===== src/rtl/ldl_cdc_ring_sink_v1_if.sv =====
// Sink-side bus of the ring CDC sink: change-detect input, buffered output, overflow status.
// drop_cnt exists only when LDL_CDC_RING_SINK_DROPCNT_EN is defined.
interface ldl_cdc_ring_sink_v1_if #(
  parameter int WIDTH = 8,
  parameter int DEPTH = 4,
  parameter int CNTW  = 8
);
  localparam int LW = $clog2(DEPTH) + 1;

  logic [WIDTH-1:0] din;
  logic [WIDTH-1:0] dout;
  logic             dout_vld;
  logic             dout_rdy;
  logic [LW-1:0]    level;
  logic             ovf;
  logic             ovf_clr;
`ifdef LDL_CDC_RING_SINK_DROPCNT_EN
  logic [CNTW-1:0]  drop_cnt;

  modport master (
    input  din, dout_rdy, ovf_clr,
    output dout, dout_vld, level, ovf, drop_cnt
  );
  modport slave (
    output din, dout_rdy, ovf_clr,
    input  dout, dout_vld, level, ovf, drop_cnt
  );
`else
  modport master (
    input  din, dout_rdy, ovf_clr,
    output dout, dout_vld, level, ovf
  );
  modport slave (
    output din, dout_rdy, ovf_clr,
    input  dout, dout_vld, level, ovf
  );
`endif
endinterface


===== src/rtl/ldl_cdc_ring_sink_v1.sv =====
// Ring sink: every change of din is an event pushed into a circular FIFO; overflow drops are
// flagged sticky. Define LDL_CDC_RING_SINK_DROPCNT_EN to add the saturating drop counter.
module ldl_cdc_ring_sink_v1 #(
  parameter int WIDTH = 8,
  parameter int DEPTH = 4,
  parameter int CNTW  = 8
) (
  input logic                    clk,
  input logic                    rst,
  ldl_cdc_ring_sink_v1_if.master bus
);
  localparam int AW = $clog2(DEPTH);
  localparam int PW = AW + 1;

  logic [WIDTH-1:0] prv;
  logic [PW-1:0]    wr, rd;
  logic [WIDTH-1:0] mem [DEPTH];
  logic             evt, full, empty, pop, wen, drop;

  assign evt   = (bus.din != prv);
  assign empty = (wr == rd);
  assign full  = (wr[AW] != rd[AW]) && (wr[AW-1:0] == rd[AW-1:0]);
  assign pop   = !empty && bus.dout_rdy;
  // A pop frees the head slot this edge, so a push into a full buffer still lands.
  assign wen   = evt && (!full || pop);
  assign drop  = evt && full && !pop;

  always_ff @(posedge clk or posedge rst) begin
    if (rst) begin
      prv <= '0;
      wr  <= '0;
      rd  <= '0;
    end else begin
      prv <= bus.din;
      if (wen) wr <= wr + 1'b1;
      if (pop) rd <= rd + 1'b1;
    end
  end

  // Storage is deliberately left out of reset.
  always_ff @(posedge clk) begin
    if (wen) mem[wr[AW-1:0]] <= bus.din;
  end

  always_ff @(posedge clk or posedge rst) begin
    if (rst)              bus.ovf <= 1'b0;
    else if (drop)        bus.ovf <= 1'b1;
    else if (bus.ovf_clr) bus.ovf <= 1'b0;
  end

`ifdef LDL_CDC_RING_SINK_DROPCNT_EN
  // Clear restarts the count, so a coincident drop leaves exactly one.
  always_ff @(posedge clk or posedge rst) begin
    if (rst)
      bus.drop_cnt <= '0;
    else if (bus.ovf_clr)
      bus.drop_cnt <= drop ? CNTW'(1) : '0;
    else if (drop && !(&bus.drop_cnt))
      bus.drop_cnt <= bus.drop_cnt + 1'b1;
  end
`endif

  assign bus.dout     = mem[rd[AW-1:0]];
  assign bus.dout_vld = !empty;
  assign bus.level    = wr - rd;
endmodule


===== src/flat_wrapper.sv =====
// flat-port wrapper written by rule: the top's interface ports become plain ports
module ldl_cdc_ring_sink_v1_flat 
#(
  parameter int WIDTH = 8,
  parameter int DEPTH = 4,
  parameter int CNTW  = 8
)
  (clk, rst, bus_din, bus_dout_rdy, bus_ovf_clr, bus_dout, bus_dout_vld, bus_level, bus_ovf);
  ldl_cdc_ring_sink_v1_if #(.WIDTH(WIDTH), .DEPTH(DEPTH), .CNTW(CNTW)) bus_i ();
  input logic clk;
  input logic rst;
  input wire logic [$bits(bus_i.din)-1:0] bus_din;
  input wire logic [$bits(bus_i.dout_rdy)-1:0] bus_dout_rdy;
  input wire logic [$bits(bus_i.ovf_clr)-1:0] bus_ovf_clr;
  output wire logic [$bits(bus_i.dout)-1:0] bus_dout;
  output wire logic [$bits(bus_i.dout_vld)-1:0] bus_dout_vld;
  output wire logic [$bits(bus_i.level)-1:0] bus_level;
  output wire logic [$bits(bus_i.ovf)-1:0] bus_ovf;
  assign bus_i.din = bus_din;
  assign bus_i.dout_rdy = bus_dout_rdy;
  assign bus_i.ovf_clr = bus_ovf_clr;
  assign bus_dout = bus_i.dout;
  assign bus_dout_vld = bus_i.dout_vld;
  assign bus_level = bus_i.level;
  assign bus_ovf = bus_i.ovf;
  ldl_cdc_ring_sink_v1 #(.WIDTH(WIDTH), .DEPTH(DEPTH), .CNTW(CNTW)) u_core (.clk(clk), .rst(rst), .bus(bus_i));
endmodule

===== config.mk =====
export PLATFORM = ihp-sg13g2
export DESIGN_NAME = ldl_cdc_ring_sink_v1_flat
export DESIGN_NICKNAME = d
export VERILOG_FILES = /design/src/rtl/ldl_cdc_ring_sink_v1_if.sv /design/src/rtl/ldl_cdc_ring_sink_v1.sv /design/src/flat_wrapper.sv
export SDC_FILE = /design/constraint.sdc
export NUM_CORES = 1
export LEC_CHECK = 0
export ABC_AREA = 1
export ABC_CLOCK_PERIOD_IN_PS = 1000
export CORE_AREA = 25 25 137 140
export DETAILED_ROUTE_END_ITERATION = 16
export DIE_AREA = 0 0 162 165
export DONT_BUFFER_PORTS = 1
export PLACE_DENSITY_LB_ADDON = 0.12
export SLEW_MARGIN = 15
export SYNTH_ARGS = -nofsm -noshare
export SYNTH_HDL_FRONTEND = slang
export SYNTH_SLANG_ARGS = --single-unit

===== constraint.sdc =====
create_clock -name clk -period 1 [get_ports clk]
set_clock_uncertainty 0.1 [all_clocks]
set_input_delay 0.05 -clock clk [delete_from_list [all_inputs] [get_ports clk]]
set_output_delay 0.05 -clock clk [all_outputs]
set_load 0.02 [all_outputs]

### After elaboration in Yosys (flattened, before gate mapping)

Memories as Yosys holds them, arrays and structs flattened.
Index checks and enable logic that the tools add are counted.

* memories kept: 1
* RAM bits: 32
* output and inout port bits: 13
* word-level logic and storage cells: 26
* flip-flop bits (word level): 15

Memory list
* u_core.mem: depth 4, bits a word 8, read ports 1, clocked after Yosys merged registers in 0, wr ports 1, RTL line ldl_cdc_ring_sink_v1.sv:17 `logic [WIDTH-1:0] mem [DEPTH];`

* eq/ne operators: 4
* multiplexer cells: 4
* $add $sub $neg: 3
* reduce and logical (&&, ||, !) cells: 10

Operators by type and width (number)
* $ne A8 B8 Y1: 1
* $add A3 B1 Y3 const B: 2
* $logic_and A1 B1 Y1: 5
* $mux W1: 4
* $eq A3 B3 Y1: 1
* $logic_not A1 Y1: 3
* $sub A3 B3 Y3: 1
* $eq A2 B2 Y1: 1
* $reduce_bool A2 Y1: 1
* $logic_or A1 B1 Y1: 1
* $ne A1 B1 Y1: 1

### Depth between registers and ports, before layout

Gate-level depths: netlist (run 1).

* word-level depth: 7
* depth in mapped cells: 9

### Worst setup path after synthesis (run 1)

No wires, ideal clock.

* kind: register to register
* from: register u_core.wr[0]
* to: register u_core.rd[1]
* path buffers: 0
* stages on the path, launching flop included: 7
* data arrival time: 969 ps
* path slack: -196 ps
* required time: 773 ps
* cells stage by stage: dfrbpq_1 xor2_1 nor2_2 nand2_1 nand2_1 nor2_1 xnor2_1

* word-level cells in the longest chain between the ends: 3

RTL lines
* from (decl): RTL line ldl_cdc_ring_sink_v1.sv:16 `logic [PW-1:0] wr, rd;`
* from (signal assigned): RTL line ldl_cdc_ring_sink_v1.sv:35 `if (wen) wr <= wr + 1'b1;`
* $eq A3 B3 Y1: RTL line ldl_cdc_ring_sink_v1.sv:21 `assign empty = (wr == rd);`
* $logic_not A1 Y1
* via bus_dout_vld: RTL line flat_wrapper.sv:16 `output wire logic [$bits(bus_i.dout_vld)-1:0] bus_dout_vld;`
* $logic_and A1 B1 Y1: RTL line ldl_cdc_ring_sink_v1.sv:23 `assign pop = !empty && bus.dout_rdy;`
* to (signal assigned): RTL line ldl_cdc_ring_sink_v1.sv:36 `if (pop) rd <= rd + 1'b1;`
* to (decl): RTL line ldl_cdc_ring_sink_v1.sv:16

The timed path passes the listed nets, and every way through them passes these cells.
A chain may end at the register's enable or synchronous reset.

### Worst setup path after layout (run 1)

* from: register u_core.rd[1]
* to: output bus_dout[6]

* word-level cells in the longest chain between the ends: 1

RTL lines
* $mem_v2 Z4 W8
* to (decl): RTL line flat_wrapper.sv:15 `output wire logic [$bits(bus_i.dout)-1:0] bus_dout;`

No other way between the ends.

==> out/qor.yml, run 1 <==
floorplanning:
  fp.coreArea_um2: 12600
  io-pin-count: 25
  nWellTaps: 0
  fp-row-count: 30
  floorplan.die_area_um2: 26700
  initial_core_util_pct: 34.1
  die_y_um: 165
  die_w_um: 162
route:
  dr.first_iter.drc_count: 68
  route.detailed.vias_per_inst: 5.53
  routed_wire_length_per_instance_um: 25.7
  vias: 2017
  wirelength_um: 9390
  drt_pass1_iterations: 4
  drtAntennaViolNets: 0
  route.detailed.drc: 0
cts:
  cts-buffers-inserted: 9
  cts_buffer_depth: 2
  clkTransAtPathRegs_ns: 0.05
  cts_tree: "built"
  numClockSinks: 47
  clock_tree.root_cell: "buf_4"
  cts.htree.levels: 3
  clock_latency_ns: 0.24
critical_path:
  timing.rr.start: "u_core.rd[1]"
  worstPathCellList: "buf_2 > inv_4 > nor2_2 > buf_8 > a22oi_1 > o21ai_1 > buf_4"
  arrival_ns: 1.04
  startpoint_of_the_most_critical_setup_path: "u_core.rd[1]"
  path_buf_inv: 4
  worstSetupStartpointType: "flip-flop"
  worst_setup_path_end_kind: "primary output"
  cp_data_required_time_ns: 0.85
  crit_slowest_cell: "dfrbpq_2"
  timing.critical_path.fanout_max: 8
  worst_path_dominant_cell_family: "buffers and inverters"
  critical-path-max-stage-delay_ns: 0.20
  setup.worst_path.class: "flip-flop to primary output"
synthesis:
  synth_warnings: 1
  ys.flop_type: "dfrbpq_1"
  netlist_top_cells_count: "nand2_1 (61), dfrbpq_1 (47), nand4_1 (32)"
  post_synth_instance_area_um2: 4300
  postSynthRegisterBits: 47
  synthTopCellsByArea: "dfrbpq_1 (54%), nand2_1 (10%), nand4_1 (8.1%), xnor2_1 (4.7%), nand2_2 (4.6%)"
  synth_cell_type_count: 20
  syn-instance-count: 253
  synth.top_cell.area_share_pct: 53.5
  most_area_hungry_cell_type_in_the_yosys_netlist: "dfrbpq_1"
  ys_seq_area_share_pct: 53.5
  synth.most_common_cell: "nand2_1"
  synthesis.area_per_instance_um2: 17.0
power_and_ir_drop:
  sequentialPowerShare_pct: 41.9
  power_switching_share_pct: 32.3
  cell_internal_pwr_uw: 6390
  clock_power_share_pct: 9.0
  net_switching_power_of_the_design_uw: 3050
  comb_power_share_pct: 49.1
  vdd.ir_drop.worst_v: 0.0215
  power_density_nw_per_um2: 1600
  leakage_power_uw: 0.457
place:
  hpwlAfterDp_um: 6720
  placed_cell_area_um2: 5120
  port_buffers: 0
  finalWeightedCongestion: 0.470
cells_and_area:
  final_design_area_no_fill_um2: 5920
  syn2layout_area_growth_pct: 37.7
  post_route_cells_drive_above_1_share_pct: 38.6
  num-nets-final: 372
  antenna_cells_inserted: 0
  final_design_utilization_pct: 46.9
timing:
  min_period_over_period_pct: 119
  grt_setup_unrepaired: "yes"
  report.final.setup_viol: 50
  relative_slew_slack_pct: 90.0
  final.setup.tns_ns: -6.76
  timing.final.max_slew_violations: 0
  fin_crit_ns: 1.19
  holdWs_ns: 0.0591
  timing_hold_violations_final: 0
  fanout_violations: 0
  layout_setup_ws_ns: -0.193
  max_freq_ghz: 0.839
  worst_slew_pin_slew_ns: 0.252
status:
  failed_checks: "negative setup slack"
  status: "complete, but fails checks"
global_routing:
  first_global_vias: 2161
  metal2_usage_pct: 12.8
  grt.total_usage_pct: 5.08
  antenna_found_initial: 0
  grt_most_used_layer: "Metal2"
  global_route.usage.metal3_pct: 8.05
  grt.overflow.total: 0
  grtUsagemetal4_pct: 0
  pin_count_of_the_biggest_net_entering_global_routing: 9
  wire_length_of_the_first_global_routing_pass_um: 14600
hold_path:
  hold_path_class: "input port to async pin"
run:
  cap_viol_max_count: 0
## routing by layer
layer / wire, µm / part of all wire, %
Metal2: 5060 / 54
Metal3: 4260 / 45
Metal4: 66 / 0.70
Metal5: 0 / 0
## worst paths after layout
kind	end	slack, ns	depth (start not counted)
setup reg to reg	u_core.mem[2][1]	-0.18	9
min in group clk	u_core.bus.ovf	0.11	6
hold / removal	u_core.rd[1]	0.06	1
setup / recovery	bus_dout[6]	-0.19	7
hold reg to reg	u_core.mem[0][5]	0.19	2
max in group asynchronous	u_core.prv[6]	0.61	2
## flip-flops by register name, indices dropped and copies added (netlist names)
name / count
u_core.prv: 8
u_core.bus.ovf: 1
u_core.rd: 3
u_core.mem: 32
u_core.wr: 3
## power by group through the flow
stage	Combinational, µW	Clock (µW)	Sequential, µW
2_1_floorplan	2250	0	3910
3_3_place_gp	3830	0	3950
4_1_cts	4440	882	3950
6_report	4640	847	3960
5_1_grt	5070	953	4020
3_5_place_dp	3820	0	3960
## placed cells by master (no fill, tap or decap), drive strengths merged
cell and instances:
tiehi 32, dlygate4sd3 10, dfrbpq 47, xnor2 14, nand2b 1, nor2 17
nand2 79, buf 86, a21oi 1, o21ai 20, a22oi 8, inv 8
nand3 4, xor2 4, nand4 32, nor2b 2
## worst register-to-register path, stage by stage, from the launching register on
cell	delay [ns]
dfrbpq_2	0.20
xor2_1	0.13
buf_1	0.10
nor2_2	0.04
nand2_2	0.04
buf_8	0.09
nand3_1	0.15
buf_8	0.13
nand2_2	0.04
nand2_2	0.04
## repair_timing
action	in CTS	in global routing
gates resized for setup	46	26
setup endpoints to repair	50	51
setup buffers	6	1
hold buffers	10	0
endpoints found under the hold margin	44	0
pin swaps	28	25
## kinds of logic after synthesis
group                  count (synthesis)  share of synthesized area, %
AO/OA/AOI/OAI                         29                          6.45
XOR/XNOR                              18                          6.08
buffers and inverters                 23                          6.20
flip-flops                            47                          53.5
other                                  1                         0.169
AND/OR/NAND/NOR                      135                          27.6
## stage by stage
step / worst slack, ns / power (µW) / cells
3_5_place_dp: -0.181 / 7780 / 332
4_1_cts: -0.193 / 9270 / 364
3_3_place_gp: -0.166 / 7770 / 332
6_report: -0.193 / 9440 / 365
2_1_floorplan: -0.126 / 6160 / 284
5_1_grt: -0.268 / 10000 / 365
## cell type report
type,instances,area [µm²]
Fill cell,773,6710
Clock inverter,1,5.44
Multi-Input combinational cell,182,1900
Inverter,7,47.2
Clock buffer,15,174
Timing Repair Buffer,81,1260
Tie cell,32,232
Sequential cell,47,2310
(Power assumes the default switching activity.)
==> inputs of run 2 (changes only) <==
- CTS_BUF_LIST: not set -> sg13g2_buf_8 sg13g2_buf_16
- SETUP_SLACK_MARGIN: not set -> 0.02
==> run 2 against run 1 <==
  * Fmax grew 7.1%
  * The run still ends with negative setup slack unresolved
  * Worst hold slack lost 0.021 ns
  * Register-to-register slack better by 0.07 ns
  * Setup slack better by 0.079 ns
  * Power up 2.0%
  * Routed wire length about the same
  * Critical endpoint is now bus_dout[2]
  * Flip-flop and latch count did not move
  * Largest cell class unchanged
  * Non-clock buffer count shrank 5
==> out/qor.yml, run 2 (synthesis results as in run 1) <==
timing:
  layout_setup_ws_ns: -0.114
  max_freq_ghz: 0.898
  worst_slew_pin_slew_ns: 0.215
  fanout_violations: 0
  holdWs_ns: 0.0382
  final.setup.tns_ns: -4.21
  min_period_over_period_pct: 111
  timing_hold_violations_final: 0
  timing.final.max_slew_violations: 0
  relative_slew_slack_pct: 91.4
  report.final.setup_viol: 46
  grt_setup_unrepaired: "yes"
  fin_crit_ns: 1.11
power_and_ir_drop:
  power.total_uw: 9640
  power_density_nw_per_um2: 1640
  leakage_power_uw: 0.460
  vdd.ir_drop.worst_v: 0.0214
hold_path:
  hold_path_class: "input port to async pin"
route:
  route.detailed.vias_per_inst: 5.51
  metal3WireLength_um: 4220
  metal2_length_um: 5050
  route.detailed.drc: 0
  top_signal_layer_used: "Metal5"
  wirelength_um: 9380
  drt_pass1_iterations: 4
  routed_wire_length_per_instance_um: 26.1
  drtAntennaViolNets: 0
  metal4_length_um: 106
  dr.first_iter.drc_count: 95
  vias: 1983
cts:
  cts_tree: "built"
  cts.htree.levels: 3
  cts-buffers-inserted: 9
  clock_latency_ns: 0.18
  cts_buffer_depth: 2
  clkTransAtPathRegs_ns: 0.03
  clock_tree.root_cell: "buf_8"
  numClockSinks: 47
critical_path:
  startpoint_of_the_most_critical_setup_path: "u_core.rd[1]"
  crit_slowest_cell: "dfrbpq_2"
  arrival_ns: 0.96
  critical-path-max-stage-delay_ns: 0.19
  timing.critical_path.fanout_max: 8
  worstSetupStartpointType: "flip-flop"
  timing.rr.start: "u_core.rd[0]"
  worst_setup_path_end_kind: "primary output"
  worstPathCellList: "buf_2 > inv_4 > nor2_2 > buf_8 > a22oi_1 > o21ai_1 > buf_4"
  setup.worst_path.class: "flip-flop to primary output"
  cp_data_required_time_ns: 0.85
floorplanning:
  initial_core_util_pct: 34.1
  io-pin-count: 25
  die_y_um: 165
  fp.coreArea_um2: 12600
  fp-row-count: 30
  floorplan.die_area_um2: 26700
  die_w_um: 162
  nWellTaps: 0
global_routing:
  grt.overflow.total: 0
  antenna_found_initial: 0
  first_global_vias: 2167
  pin_count_of_the_biggest_net_entering_global_routing: 9
  wire_length_of_the_first_global_routing_pass_um: 14600
  grt.total_usage_pct: 5.16
cells_and_area:
  final_design_utilization_pct: 46.5
  antenna_cells_inserted: 0
  post_route_cells_drive_above_1_share_pct: 35.6
  mostFrequentLayoutCell: "nand2_2"
  num-nets-final: 367
  final_design_area_no_fill_um2: 5880
  syn2layout_area_growth_pct: 36.6
  largest_register_ff_count: 32
  final_cell_mix: "nand2_2 (52), dfrbpq_1 (41), nand4_1 (32), tiehi (32), buf_8 (30)"
place:
  port_buffers: 0
  placed_cell_area_um2: 5070
  finalWeightedCongestion: 0.470
  hpwlAfterDp_um: 6710
status:
  failed_checks: "negative setup slack"
  status: "complete, but fails checks"
run:
  cap_viol_max_count: 0
==> run 2: per-layer routing <==
metal	track usage (%)	vias to the layer above
Metal5	0	-
Metal4	0	2
Metal3	8.31	19
Metal2	12.9	891
Metal1	-	1071
==> run 2: final cells by class <==
type | count | area, µm²
Sequential cell | 47 | 2310
Clock buffer | 9 | 212
Timing Repair Buffer | 76 | 1170
Inverter | 7 | 45.4
Tie cell | 32 | 232
Fill cell | 768 | 6750
Clock inverter | 7 | 38.1
Multi-Input combinational cell | 182 | 1870
==> run 2: path summary, 6_finish.rpt <==
path / end / slack (ns) / cells past startpoint
worst min register to register: u_core.mem[0][5] / 0.19 / 2
worst max register to register: u_core.mem[1][5] / -0.11 / 7
min in group clk: u_core.bus.ovf / 0.18 / 5
worst max-delay path: bus_dout[2] / -0.11 / 7
max in group asynchronous: u_core.prv[6] / 0.48 / 3
worst min-delay path: u_core.rd[2] / 0.04 / 1
==> run 2: critical path: cells and delay by family (launching register included) <==
family	cells	cell delay [ns]
AO/OA/AOI/OAI	2	0.18
buffers and inverters	4	0.34
AND/OR/NAND/NOR	1	0.06
flip-flops	1	0.19
==> run 2: what timing repair did <==
action | in CTS | in global routing
setup endpoints to repair | 47 | 49
hold buffers | 10 | 0
setup buffers | 6 | 4
resized for setup | 50 | 17
endpoints found under the hold margin | 44 | 0
pin swaps | 33 | 22
==> run 2: per-stage QoR <==
step / instances / setup slack (ns)
CTS: 361 / -0.135
global placement: 329 / -0.164
floorplan: 284 / -0.126
finish: 360 / -0.114
detailed placement: 329 / -0.150
global route: 360 / -0.195
==> run 2: power by group <==
| group | switching (µW) | internal, µW |
|---|---|---|
| combinational | 2220 | 2240 |
| clock | 526 | 683 |
| sequential | 309 | 3660 |
| total | 3060 | 6580 |
==> inputs of run 3 (changes only) <==
- CORE_AREA: 25 25 137 140 -> 25 25 110 176
- DIE_AREA: 0 0 162 165 -> 0 0 135 201
- MAX_ROUTING_LAYER: not set -> Metal4
- SETUP_SLACK_MARGIN: 0.02 -> not set
==> run 3 against run 2 <==
  * The run still ends with negative setup slack unresolved
  * Clock-buffer cell count did not move
  * First-iteration DRC count rose by 38%
  * Clock power barely moved
  * Fmax fell by 3.1%
  * Worst hold slack improved by 0.086 ns
  * Flip-flop and latch count did not move
  * Critical path type is now flip-flop to flip-flop
  * Critical endpoint is now u_core.mem[2][3]
  * Largest cell class unchanged
==> out/qor.yml, run 3 (synthesis results as in run 1) <==
route:
  drt_pass1_iterations: 4
  drtAntennaViolNets: 0
  route.detailed.drc: 0
  routed_wire_length_per_instance_um: 26.8
  dr.first_iter.drc_count: 131
  vias: 2137
  route.detailed.vias_per_inst: 5.70
  wirelength_um: 10100
floorplanning:
  floorplan.die_area_um2: 27100
  initial_core_util_pct: 34.5
  nWellTaps: 0
  fp-row-count: 39
  die_w_um: 135
  die_y_um: 201
  io-pin-count: 25
  fp.coreArea_um2: 12500
hold_path:
  hold_path_class: "input port to async pin"
status:
  failed_checks: "negative setup slack"
  status: "complete, but fails checks"
critical_path:
  worstSetupStartpointType: "flip-flop"
  critical-path-max-stage-delay_ns: 0.20
  worst_setup_path_end_kind: "flip-flop"
  crit_slowest_cell: "dfrbpq_2"
  path_common_cell: "buf_8"
  setup.worst_path.class: "flip-flop to flip-flop"
  arrival_ns: 1.11
  timing.critical_path.fanout_max: 8
  worstPathCellList: "xor2_1 > nor2_2 > nand2_2 > buf_8 > buf_8 > nand4_1 > nand2_1"
  cp_data_required_time_ns: 0.96
global_routing:
  pin_count_of_the_biggest_net_entering_global_routing: 9
  antenna_found_initial: 0
  wire_length_of_the_first_global_routing_pass_um: 15300
  first_global_vias: 2073
  grt.total_usage_pct: 7.55
  grt.overflow.total: 0
run:
  cap_viol_max_count: 0
timing:
  layout_setup_ws_ns: -0.150
  fin_crit_ns: 1.15
  min_period_over_period_pct: 115
  timing_hold_violations_final: 0
  relative_slew_slack_pct: 89.7
  timing.final.max_slew_violations: 0
  final.setup.tns_ns: -4.23
  max_freq_ghz: 0.870
  grt_setup_unrepaired: "yes"
  fanout_violations: 0
  report.final.setup_viol: 46
  worst_slew_pin_slew_ns: 0.258
power_and_ir_drop:
  leakage_power_uw: 0.437
  cell_internal_pwr_uw: 6650
  net_switching_power_of_the_design_uw: 3100
  clock_power_share_pct: 12.2
  power.total_uw: 9750
  sequentialPowerShare_pct: 40.9
  power_switching_share_pct: 31.8
  vdd.ir_drop.worst_v: 0.0145
  power_density_nw_per_um2: 1620
  comb_power_share_pct: 47.0
cells_and_area:
  antenna_cells_inserted: 0
  final_design_area_no_fill_um2: 6030
  largest_register_ff_count: 32
  final_cell_mix: "nand2_2 (52), dfrbpq_1 (42), nand4_1 (32), tiehi (32), buf_8 (30)"
  syn2layout_area_growth_pct: 40.1
  final_design_utilization_pct: 48.4
  mostFrequentLayoutCell: "nand2_2"
  num-fill-cells: 780
  post_route_cells_drive_above_1_share_pct: 35.7
  num-nets-final: 383
cts:
  clock_latency_ns: 0.18
  cts_buffer_depth: 2
  numClockSinks: 47
  cts_tree: "built"
  clock_tree.root_cell: "buf_8"
  cts-buffers-inserted: 9
  clkTransAtPathRegs_ns: 0.03
  cts.htree.levels: 3
place:
  placed_cell_area_um2: 5120
  finalWeightedCongestion: 0.599
  hpwlAfterDp_um: 7460
  port_buffers: 0
  pre_cts_slack_ns: -0.192
-- run 3: cell types whose count changed in the layout (fill, tap and decap cells not counted), moves of 2 or more --
| cell | previous run | this run |
|---|---|---|
| buf_1 | 15 | 26 |
| buf_2 | 18 | 23 |
| inv_1 | 12 | 10 |
| inv_2 | 1 | 3 |
-- run 3: layer usage --
| metal | up-vias | routed length (µm) | global-route usage [%] |
|---|---|---|---|
| Metal1 | 1103 | - | - |
| Metal2 | 981 | 5930 | 16.1 |
| Metal3 | 53 | 3600 | 6.75 |
| Metal4 | 0 | 534 | 0 |
| Metal5 | - | 0 | - |
-- run 3: final timing paths --
| path | from | to | slack [ns] | cells past startpoint |
|---|---|---|---|---|
| worst min register to register | u_core.mem[2][5] | u_core.mem[2][5] | 0.19 | 2 |
| min in group clk | u_core.mem[2][5] | u_core.mem[2][5] | 0.19 | 2 |
| max in group asynchronous | rst | u_core.prv[6] | 0.56 | 2 |
| worst max-delay path | u_core.rd[0] | u_core.mem[2][3] | -0.15 | 7 |
| worst min-delay path | rst | u_core.rd[0] | 0.12 | 1 |
| worst max register to register | u_core.rd[0] | u_core.mem[2][3] | -0.15 | 7 |
-- run 3: power by group through the flow --
stage | Clock [µW] | Combinational [µW] | Sequential, µW
final | 1190 | 4580 | 3980
after global routing | 1290 | 5040 | 4040
after CTS | 1210 | 4310 | 3980
after detailed placement | 0 | 3810 | 3980
after global placement | 0 | 3780 | 3970
after floorplan | 0 | 2250 | 3910
-- run 3: repair_timing --
action                                 in CTS  in global routing
resized for setup                          40                 34
setup endpoints to repair                  49                 51
setup buffers                              10                  6
endpoints found under the hold margin      44                  5
gates cloned                                0                  0
hold buffers                                9                  1
pin swaps                                  31                 37
-- run 3: cell type report --
cell class                      instances  area (µm²)  share of cell area (%)
Sequential cell                        47        2310                    38.4
Tie cell                               32         232                    3.85
Clock inverter                          6        32.7                   0.542
Multi-Input combinational cell        182        1870                    31.0
Inverter                                7        43.5                   0.723
Timing Repair Buffer                   92        1320                    22.0
Clock buffer                            9         212                    3.52
-- run 3: critical path, delay by kind of cell, from the launching register on --
family                 cells  cell delay (ns)
buffers and inverters      2             0.19
AND/OR/NAND/NOR            4             0.40
flip-flops                 1             0.20
XOR/XNOR                   1             0.13
-- run 3: metrics by stage --
stage | hold WS (ns) | instances
2_1_floorplan | -0.0178 | 284
3_3_place_gp | -0.0147 | 339
3_5_place_dp | -0.0146 | 339
4_1_cts | -0.212 | 371
5_1_grt | 0.145 | 375
6_report | 0.124 | 375
